$ cat src/rtl/counter_en_core.sv
// Bounded up/down counter with enable; range is [min(A,B), max(A,B)].
// Define COUNTER_EN_CARRY_REG_EN for a registered Z_carry (default: combinational).
module counter_en_core #(
   parameter int unsigned WIDTH = 4
) (
   input  logic             clk,
   input  logic             reset_p,
   input  logic             EN,
   input  logic [WIDTH-1:0] A,
   input  logic [WIDTH-1:0] B,
   input  logic             D,
   output logic [WIDTH-1:0] Q,
   output logic             Z_carry
);

   localparam logic [WIDTH-1:0] ONE = WIDTH'(1);

   logic [WIDTH-1:0] lo;
   logic [WIDTH-1:0] hi;
   logic [WIDTH-1:0] q_next;
   logic             in_range;
   logic             at_term;

   always_comb begin
      lo       = (A < B) ? A : B;
      hi       = (A < B) ? B : A;
      in_range = (Q >= lo) && (Q <= hi);
      at_term  = D ? (Q == lo) : (Q == hi);
      q_next   = Q;
      // Out-of-range reload and wrap both land on the entry bound for the direction
      if (!in_range || at_term) begin
         q_next = D ? hi : lo;
      end else if (D) begin
         q_next = Q - ONE;
      end else begin
         q_next = Q + ONE;
      end
   end

   always_ff @(posedge clk) begin
      if (reset_p) begin
         Q <= A;
      end else if (EN) begin
         Q <= q_next;
      end
   end

`ifdef COUNTER_EN_CARRY_REG_EN
   logic z_q;

   always_ff @(posedge clk) begin
      if (reset_p) begin
         z_q <= 1'b0;
      end else begin
         z_q <= EN && in_range && at_term;
      end
   end

   assign Z_carry = z_q;
`else
   assign Z_carry = EN && !reset_p && in_range && at_term;
`endif

endmodule

$ cat config.mk
export PLATFORM = ihp-sg13g2
export DESIGN_NAME = counter_en_core
export DESIGN_NICKNAME = d
export VERILOG_FILES = /design/src/rtl/counter_en_core.sv
export SDC_FILE = /design/constraint.sdc
export NUM_CORES = 1
export LEC_CHECK = 0
export BUFFER_PORTS_ARGS = -buffer_cell sg13g2_buf_2
export CELL_PAD_IN_SITES_DETAIL_PLACEMENT = 0
export CELL_PAD_IN_SITES_GLOBAL_PLACEMENT = 1
export CORE_ASPECT_RATIO = 0.75
export CORE_MARGIN = 18
export CORE_UTILIZATION = 25
export CTS_CLUSTER_SIZE = 7
export DETAILED_ROUTE_END_ITERATION = 10
export PLACE_DENSITY_LB_ADDON = 0.1
export SYNTH_ARGS = -nofsm -noshare
export SYNTH_HDL_FRONTEND = slang
export SYNTH_SLANG_ARGS = --single-unit
$ cat constraint.sdc
create_clock -name clk -period 1.63 [get_ports clk]
set_input_delay 0.0815 -clock clk [delete_from_list [all_inputs] [get_ports clk]]
set_output_delay 0.0815 -clock clk [all_outputs]
set_load 0.02 [all_outputs]
# == After elaboration in Yosys (flattened, before gate mapping) ==
# Cells that the tools add are included.
# W data, S select, Z words.
# totals
ff_bits,4
input_bits,12
output_inout_bits,5
# classes
add_sub_neg,2
n_lt_le_gt_ge,3
n_eq_ne,2
n_mux,8
n_reduce_logical,8
# op_table
op,count
$mux W4,7
$eq A4 B4 Y1,2
$add A4 B1 Y4 const B,1
$ge A4 B4 Y1,1
$le A4 B4 Y1,1
$logic_and A1 B1 Y1,4
$lt A4 B4 Y1,1
$sub A4 B1 Y4 const B,1
$logic_not A1 Y1,2
$reduce_bool A2 Y1,1
$logic_or A1 B1 Y1,1
$mux W1,1

# == Logic depth before layout (Yosys ltp) ==
# Gate-level depths: netlist of run 1.
# logic_depth
word_depth,9
mapped_depth,9
mapped_depth_nobuf,8

# == Worst setup path after synthesis of run 1 ==
# No wires, ideal clock.
# synth_path
path_kind,reg-to-output
start,register Q[1]
end,output Z_carry
arrival_time_ps,1151
t_required_ps,1548
path_slack_ps,397
stages_incl_launch_ff,7
path_buffers,0
path_cell_list,dfrbpq_1 > nor2b_1 > a221oi_1 > nand4_1 > or4_1 > and4_2 > nor2_1
# synth_via
elab_chain_cells,4
elab_cells_between_ends,8
# synth_rtl
item,line,rtl
"start, declared",12,"output logic [WIDTH-1:0] Q,"
"start signal, assigned",44,Q <= q_next;
$ge A4 B4 Y1 or $le A4 B4 Y1 (tied branches),27,in_range = (Q >= lo) && (Q <= hi);
$logic_and A1 B1 Y1,27,
$logic_and A1 B1 Y1,61,assign Z_carry = EN && !reset_p && in_range && at_term;
$logic_and A1 B1 Y1 *,61,
"end, declared",13,output logic Z_carry
# Mark *: on every way between the ends. The rest lies on a longest branch, timed or not.

# == Worst setup path in the final report of run 1 ==
# Same ends and word-level chain as after synthesis.

==> results of run 1 <==
==> layer usage <==
metal	vias to the layer above	GRT usage, %	wire, um
Metal1	665	-	-
Metal2	602	9.71	2200
Metal4	2	0	35
Metal5	-	0	7
Metal3	16	7.95	2210
==> repair_timing <==
| item | CTS | global route |
|---|---|---|
| hold endpoints to repair | 0 | 0 |
| endpoints found under the setup margin | 0 | 4 |
| resized for setup | 0 | 3 |
| hold buffers | 0 | 0 |
| setup buffers | 0 | 5 |
==> layout by cell type, fill, tap and decap left out, drive strengths merged, types with 7 or more instances in the layout <==
cell / n
buf: 36
o21ai: 20
nor2: 17
a21oi: 15
nand2: 14
inv: 13
nand3: 11
nor2b: 10
a221oi: 8
nor3: 8
nand4: 7
==> final cells by class <==
| type | instances | area, um2 | area share [%] |
|---|---|---|---|
| Clock buffer | 3 | 43.5 | 2.13 |
| Sequential cell | 4 | 198 | 9.65 |
| Multi-Input combinational cell | 144 | 1430 | 70.0 |
| Tie cell | 4 | 29.0 | 1.42 |
| Inverter | 13 | 70.8 | 3.45 |
| Timing Repair Buffer | 33 | 274 | 13.4 |
==> kinds of logic (layout without fill, tap and decap cells) <==
kind of cell | after synthesis | count (layout)
other cells | 1 | 4
simple gates | 90 | 90
buf+inv | 20 | 49
xor+xnor | 6 | 6
flops | 4 | 4
compound gates | 48 | 48
==> power by group through the flow <==
stage	sequential, mW	combinational [mW]	clock, mW
floorplan	0.181	0.209	0
global placement	0.175	0.307	0
detailed placement	0.176	0.298	0
CTS	0.175	0.300	0.0967
global route	0.179	0.353	0.102
finish	0.176	0.311	0.0944
==> how the worst max path moves through the flow <==
stage / startpoint / end / slack [ns] / cells past startpoint
finish: Q[1] / Z_carry / 0.13 / 9
global route: Q[1] / Z_carry / 0.001 / 9
CTS: Q[1] / Z_carry / 0.007 / 8
detailed placement: A[3] / Q[0] / 0.10 / 9
global placement: A[3] / Q[1] / 0.05 / 9
floorplan: Q[1] / Z_carry / 0.40 / 6
==> tightest hold or removal path: stages <==
cell	delay, ns
buf_2	0.10
a21oi_1	0.08
nand3_1	0.04
==> per-stage QoR <==
step / std cells / utilization (%) / hold WS [ns] / power (mW)
6_report: 201 / 29.3 / 0.213 / 0.581
4_1_cts: 196 / 28.6 / 0.209 / 0.572
2_1_floorplan: 172 / - / 0.219 / 0.390
3_5_place_dp: 193 / 27.9 / 0.369 / 0.473
3_3_place_gp: 193 / 27.9 / 0.379 / 0.483
5_1_grt: 201 / 29.3 / 0.232 / 0.634
==> impl_metrics.py, run 1 <==
metrics = {
    "power_and_ir_drop": {
        "p_per_area_nw_per_um2": 283,
        "power.leakage_nw": 313,
        "switching_share_pct": 39.7,
        "switchingPower_mw": 0.230,
        "clockPowerShare_pct": 16.3,
        "peakVddDrop_uv": 1150,
        "p_int_mw": 0.350,
        "combinationalPowerShare_pct": 53.5,
        "power_frac_seq_pct": 30.3,
    },
    "worst_setup_path": {
        "cp_cell_sequence": "buf_2, nor3_1, a221oi_1, buf_2, nand4_1, or4_1, and4_2, nor2_1, buf_2",
        "startpoint_type": "flop",
        "endpoint_kind": "primary output",
        "critPathMaxStageDelay_ns": 0.23,
        "critPathRequiredTime_ns": 1.55,
        "timing.rr.start": "Q[1]",
        "r2r_slack_ns": 0.27,
        "r2r-end": "Q[0]",
        "cp_num_buf_inv": 3,
        "critical_path.slowest_cell": "or4_1",
        "crit_type": "reg2out",
        "crit_family": "simple AND/OR/NAND/NOR gates",
        "crit_top_cell": "buf_2",
        "arrival_ns": 1.42,
        "worstPathMaxFanout": 5,
        "rr_worst_depth": 9,
    },
    "logic_synthesis": {
        "ys_seq_area_share_pct": 10.9,
        "synth_area_per_cell_um2": 10.7,
        "yosysTopAreaCellShare_pct": 10.9,
        "yosys_most_used_dff": "dfrbpq_1",
        "synth.most_common_cell": "o21ai_1",
        "yosys.area_share.simple_pct": 46.6,
        "synth_warnings": 1,
        "syn_inst": 169,
        "synth_common_cells": "o21ai_1, nor2_1, a21oi_1, inv_1, nand2_1",
        "synth_comb_area_leader": "simple AND/OR/NAND/NOR gates",
        "synth_seq_cells": 4,
        "synthXorXnorAreaFrac_pct": 4.83,
        "synth.cell_area_um2": 1800,
        "synth_cell_types": 31,
        "synth_top_cell_by_area": "dfrbpq_1",
        "synth_area_leaders": "dfrbpq_1, o21ai_1, a21oi_1, nor2_1, a221oi_1",
        "synth-compound-area-share_pct": 27.7,
        "muxShareOfSynthArea_pct": 0,
    },
    "cts": {
        "cts_buffer_depth": 2,
        "cts.sinks": 4,
        "cts_tree": "done",
        "cts_buffers": 3,
        "clk_pin_slew_ns": 0.03,
        "clk_latency_ns": 0.15,
        "htreeDepth": 1,
        "cts_root_buf": "buf_4",
    },
    "placement": {
        "dpl-instance-area_um2": 1960,
        "place.gp.congestion": 0.485,
        "io_buffers": 16,
        "hpwl_um": 3650,
        "pre_cts_ws_ns": 0.104,
    },
    "routing": {
        "drc": 0,
        "drt_iter0_markers": 102,
        "detail_route.wl_per_cell_um": 22.1,
        "dr.pass1.iters": 5,
        "wl_um": 4440,
        "vias_per_cell": 6.39,
        "vias": 1285,
        "ant_nets": 0,
    },
    "floorplanning": {
        "die_w_um": 134,
        "core_region_area_um2": 7000,
        "rows": 19,
        "ioPinCount": 17,
        "taps": 0,
        "dieArea_um2": 14700,
        "die_h_um": 110,
        "initial_core_util_pct": 25.7,
    },
    "timing": {
        "fmaxAchievable_mhz": 667,
        "finalClockSkew_ns": 0.0000924,
        "rsz0062_at_grt": "false",
        "max_slew_margin_pct": 90.9,
        "drv_fanout": 0,
        "hold_viol_final": 0,
        "period_needed_ns": 1.50,
        "fin_setup_tns_ns": 0,
        "fin_crit_sh_pct": 92.0,
        "setup_violations": 0,
        "tightest_slew_ns": 0.228,
        "maxSlewViolCount": 0,
        "worst_slack_ns": 0.131,
    },
    "worst_hold_path": {
        "hold_path_class": "in2reg",
        "hp-start": "reset_p",
        "hold_path_depth": 3,
        "hold_end": "Q[2]",
    },
    "final_layout": {
        "area.growth.synth_to_final_pct": 13.7,
        "largest_reg_flops": 4,
        "largestRegisters": "Q (4)",
        "layout.nets": 215,
        "n_fill_cell": 509,
        "drive_above_1_share_pct": 15.9,
        "diodes": 0,
        "fin_area_um2": 2050,
        "regMostFlops": "Q",
    },
    "grt": {
        "overflow": 0,
        "grt_max_degree": 9,
        "antenna_found_initial": 0,
        "grt_use_total_pct": 4.38,
        "grt_pass1_vias": 1302,
        "grt_pass1_wl_um": 7550,
    },
    "job": {
        "drv_cap": 0,
    },
    "run_status": {
        "status": "finished clean",
    },
}
Note: power is estimated with default switching activity, not from simulation.
==> run 2: changes to the inputs <==
CORE_ASPECT_RATIO = not set   (was 0.75)
CORE_UTILIZATION = 43   (was 25)
SKIP_CTS_REPAIR_TIMING = 1   (was not set)
==> impl_metrics.py, run 2 (synthesis results as in run 1) <==
metrics = {
    "placement": {
        "io_buffers": 16,
        "dpl-instance-area_um2": 1940,
        "hpwl_um": 3560,
        "dp_cells": 191,
        "place.gp.congestion": 0.510,
        "pre_cts_ws_ns": 0.0500,
    },
    "final_layout": {
        "largestRegisters": "Q (4)",
        "register_area_um2": 198,
        "largest_reg_flops": 4,
        "multi_input_area_um2": 1430,
        "regMostFlops": "Q",
        "n_fill_cell": 261,
        "stdcell_count": 198,
        "area.growth.synth_to_final_pct": 11.0,
        "diodes": 0,
        "drive_above_1_share_pct": 14.6,
        "final_cell_mix": "o21ai_1, buf_2, nor2_1, a21oi_1",
        "layout.nets": 212,
        "fin_area_um2": 2000,
    },
    "floorplanning": {
        "initial_core_util_pct": 46.3,
        "die_w_um": 101,
        "ioPinCount": 17,
        "rows": 16,
        "die_h_um": 101,
        "dieArea_um2": 10100,
        "core_region_area_um2": 3890,
        "taps": 0,
    },
    "timing": {
        "rsz0062_at_grt": "false",
        "drv_fanout": 0,
        "setup_violations": 0,
        "fin_setup_tns_ns": 0,
        "max_slew_margin_pct": 90.3,
        "period_needed_ns": 1.52,
        "whs_ns": 0.244,
        "fin_crit_sh_pct": 93.5,
        "maxSlewViolCount": 0,
        "tightest_slew_ns": 0.243,
        "worst_slack_ns": 0.105,
        "finalClockSkew_ns": 0.000890,
        "fmaxAchievable_mhz": 656,
        "hold_viol_final": 0,
    },
    "run_status": {
        "status": "finished clean",
    },
    "grt": {
        "grt_util_metal3_pct": 9.86,
        "overflow": 0,
        "gr-usage-metal2_pct": 16.1,
        "use_metal4_pct": 0,
        "grt_pass1_vias": 1264,
        "grt_pass1_wl_um": 7240,
        "grt_use_total_pct": 6.31,
        "busiest_layer": "Metal2",
        "antenna_found_initial": 0,
        "grt_max_degree": 9,
    },
    "routing": {
        "wl_metal4_um": 76,
        "detail_route.wl_per_cell_um": 21.7,
        "ant_nets": 0,
        "dr.pass1.iters": 4,
        "wl_um": 4300,
        "drc": 0,
        "wl_metal3_um": 1970,
        "drt_iter0_markers": 101,
        "vias_per_cell": 6.41,
        "vias": 1270,
        "wl_metal2_um": 2260,
    },
    "worst_setup_path": {
        "crit_type": "reg2out",
        "crit_path_start": "Q[1]",
        "rr_worst_depth": 8,
        "critPathRequiredTime_ns": 1.55,
        "r2r-end": "Q[2]",
        "cp_cell_sequence": "buf_1, nor3_1, a221oi_1, nand4_1, or4_1, and4_2, nor2_1, buf_2",
        "critical_path.slowest_cell": "dfrbpq_2",
        "worstSetupEndpoint": "Z_carry",
        "critPathMaxStageDelay_ns": 0.23,
        "r2r_slack_ns": 0.22,
        "arrival_ns": 1.44,
        "timing.rr.start": "Q[1]",
        "worstPathMaxFanout": 7,
        "endpoint_kind": "primary output",
        "startpoint_type": "flop",
    },
    "cts": {
        "clk_pin_slew_ns": 0.03,
        "cts_buffers": 3,
        "cts_buffer_depth": 2,
        "cts_tree": "done",
        "htreeDepth": 1,
        "clk_latency_ns": 0.13,
        "cts.sinks": 4,
        "cts_root_buf": "buf_2",
    },
    "worst_hold_path": {
        "hp-start": "reset_p",
        "hold_path_class": "in2reg",
    },
    "power_and_ir_drop": {
        "power.leakage_nw": 122,
        "peakVddDrop_uv": 1460,
        "p_per_area_nw_per_um2": 270,
    },
    "job": {
        "drv_cap": 0,
    },
}
run 2: changes by cell type in the layout (fill, tap and decap cells not counted), sizes merged:
cell,change
buf,-3
run 2: cell type report:
| cell class | instances | share of cell area, % |
|---|---|---|
| clock buffer | 3 | 1.36 |
| inverter | 13 | 3.54 |
| multi-input combinational | 144 | 71.3 |
| sequential | 4 | 9.89 |
| tie | 4 | 1.45 |
| timing repair buffer | 30 | 12.4 |
run 2: power by group:
part | internal, mW | switching [mW]
clock | 0.0358 | 0.0203
sequential | 0.158 | 0.0181
combinational | 0.121 | 0.185
run 2: routing by layer:
| layer | vias to the layer above | part of all wire, % |
|---|---|---|
| Metal5 | - | 0 |
| Metal1 | 662 | - |
| Metal4 | 0 | 1.8 |
| Metal2 | 582 | 52 |
| Metal3 | 26 | 46 |
run 2: worst min path at each step:
stage	cells past startpoint	slack, ns	to
final	3	0.24	Q[3]
after global routing	3	0.26	Q[3]
after CTS	3	0.24	Q[3]
after detailed placement	3	0.37	Q[3]
after global placement	3	0.37	Q[2]
after floorplan	2	0.22	Q[1]
run 2: critical path, delay by kind of cell, from the launching register on:
kind	cells	cell delay [ns]
AOI/OAI and AO/OA	1	0.21
buffers and inverters	2	0.22
DFF	1	0.23
and+or+nand+nor	5	0.65
run 2: stage by stage:
stage	total power, mW	util, %
after floorplan	0.390	-
after global routing	0.586	51.4
final	0.539	51.4
after global placement	0.471	49.9
after CTS	0.533	50.6
after detailed placement	0.475	49.9
==> run 3: changes to the inputs <==
CELL_PAD_IN_SITES_DETAIL_PLACEMENT = 2   (was 0)
CELL_PAD_IN_SITES_GLOBAL_PLACEMENT = 2   (was 1)
CORE_ASPECT_RATIO = 0.75   (was not set)
CORE_UTILIZATION = 34   (was 43)
==> impl_metrics.py, run 3 (synthesis results as in run 1) <==
metrics = {
    "routing": {
        "detail_route.wl_per_cell_um": 27.9,
        "drt_iter0_markers": 57,
        "wl_um": 5470,
        "dr.pass1.iters": 4,
        "ant_nets": 0,
        "vias": 1279,
        "drc": 0,
        "vias_per_cell": 6.53,
    },
    "timing": {
        "drv_fanout": 0,
        "rsz0062_at_grt": "false",
        "setup_violations": 0,
        "hold_viol_final": 0,
        "tightest_slew_ns": 0.235,
        "max_slew_margin_pct": 90.6,
        "fmaxAchievable_mhz": 664,
        "fin_crit_sh_pct": 92.4,
        "maxSlewViolCount": 0,
        "period_needed_ns": 1.51,
        "finalClockSkew_ns": 0.00217,
        "fin_setup_tns_ns": 0,
    },
    "cts": {
        "htreeDepth": 1,
        "cts_tree": "done",
        "cts_root_buf": "buf_4",
        "cts_buffers": 3,
        "clk_pin_slew_ns": 0.03,
        "clk_latency_ns": 0.16,
        "cts.sinks": 4,
        "cts_buffer_depth": 2,
    },
    "floorplanning": {
        "rows": 16,
        "core_region_area_um2": 5050,
        "ioPinCount": 17,
        "die_w_um": 120,
        "initial_core_util_pct": 35.7,
        "taps": 0,
        "die_h_um": 99.0,
        "dieArea_um2": 11900,
    },
    "worst_setup_path": {
        "worstPathMaxFanout": 7,
        "startpoint_type": "flop",
        "crit_type": "reg2out",
        "r2r-end": "Q[1]",
        "critPathRequiredTime_ns": 1.55,
        "endpoint_kind": "primary output",
        "timing.rr.start": "Q[2]",
        "arrival_ns": 1.42,
        "rr_worst_depth": 8,
        "r2r_slack_ns": 0.19,
    },
    "placement": {
        "io_buffers": 16,
        "place.gp.congestion": 0.472,
        "hpwl_um": 4630,
    },
    "power_and_ir_drop": {
        "power_frac_seq_pct": 29.2,
        "power.leakage_nw": 186,
        "clockPowerShare_pct": 16.6,
        "p_per_area_nw_per_um2": 300,
        "switching_share_pct": 41.7,
        "combinationalPowerShare_pct": 54.2,
        "switchingPower_mw": 0.256,
        "p_int_mw": 0.357,
        "p_total_mw": 0.614,
        "peakVddDrop_uv": 1450,
    },
    "final_layout": {
        "n_fill_cell": 393,
        "final_cell_mix": "o21ai_1, nor2_1, buf_2, a21oi_1, nand2_1",
        "drive_above_1_share_pct": 18.4,
        "layout_commonest_cell": "o21ai_1",
        "layout.nets": 210,
        "area.growth.synth_to_final_pct": 13.6,
        "regMostFlops": "Q",
        "largest_reg_flops": 4,
        "largestRegisters": "Q (4)",
        "diodes": 0,
    },
    "grt": {
        "antenna_found_initial": 0,
        "overflow": 0,
        "grt_pass1_wl_um": 8510,
        "grt_max_degree": 9,
        "grt_use_total_pct": 6.52,
        "grt_pass1_vias": 1313,
    },
    "worst_hold_path": {
        "hold_path_depth": 3,
        "hold_end": "Q[1]",
        "hold_path_class": "in2reg",
        "hp-start": "A[1]",
    },
    "job": {
        "drv_cap": 0,
    },
    "run_status": {
        "status": "finished clean",
    },
}
run 3: stage by stage:
| stage | hold slack, ns | instance area [um2] | util, % | setup slack [ns] | cells |
|---|---|---|---|---|---|
| after floorplan | 0.219 | 1820 | - | 0.397 | 172 |
| after CTS | 0.197 | 1980 | 39.3 | 0.00505 | 194 |
| after global placement | 0.352 | 1940 | 38.4 | 0.155 | 191 |
| final | 0.195 | 2050 | 40.5 | 0.125 | 196 |
| after global routing | 0.212 | 2050 | 40.5 | 0.00796 | 196 |
| after detailed placement | 0.364 | 1940 | 38.4 | 0.0824 | 191 |
run 3: per-layer routing:
metal	share of wire [%]	routed length, um	global-route usage, %
Metal3	45	2440	10.4
Metal4	1.4	76	0
Metal5	0	0	0
Metal2	54	2950	16.5
run 3: worst max-delay path by stage:
stage | slack, ns | end | from
floorplan | 0.40 | Z_carry | Q[1]
global placement | 0.15 | Q[1] | A[3]
detailed placement | 0.08 | Q[1] | A[3]
CTS | 0.005 | Z_carry | Q[2]
global route | 0.008 | Z_carry | Q[2]
finish | 0.12 | Z_carry | Q[2]
run 3: layout make-up:
cell class	instances	area (um2)	share of cell area (%)
clock buffers	3	43.5	2.13
tie cells	4	29.0	1.42
multi-input cells	144	1450	70.7
repair buffers	28	258	12.6
inverters	13	72.6	3.55
flip-flops and latches	4	198	9.66
run 3: power by group through the flow:
stage | combinational [mW] | sequential (mW) | clock [mW]
6_report | 0.332 | 0.179 | 0.102
3_5_place_dp | 0.310 | 0.178 | 0
3_3_place_gp | 0.297 | 0.177 | 0
5_1_grt | 0.369 | 0.183 | 0.110
2_1_floorplan | 0.209 | 0.181 | 0
4_1_cts | 0.311 | 0.177 | 0.104
run 3: critical path, stage by stage (launching register included):
cell and delay [ns]:
dfrbpq_1 0.27, inv_2 0.10, nor3_1 0.13, a221oi_1 0.10
nor3_2 0.15, nand4_1 0.17, and4_2 0.16, nor2_1 0.07
buf_2 0.11
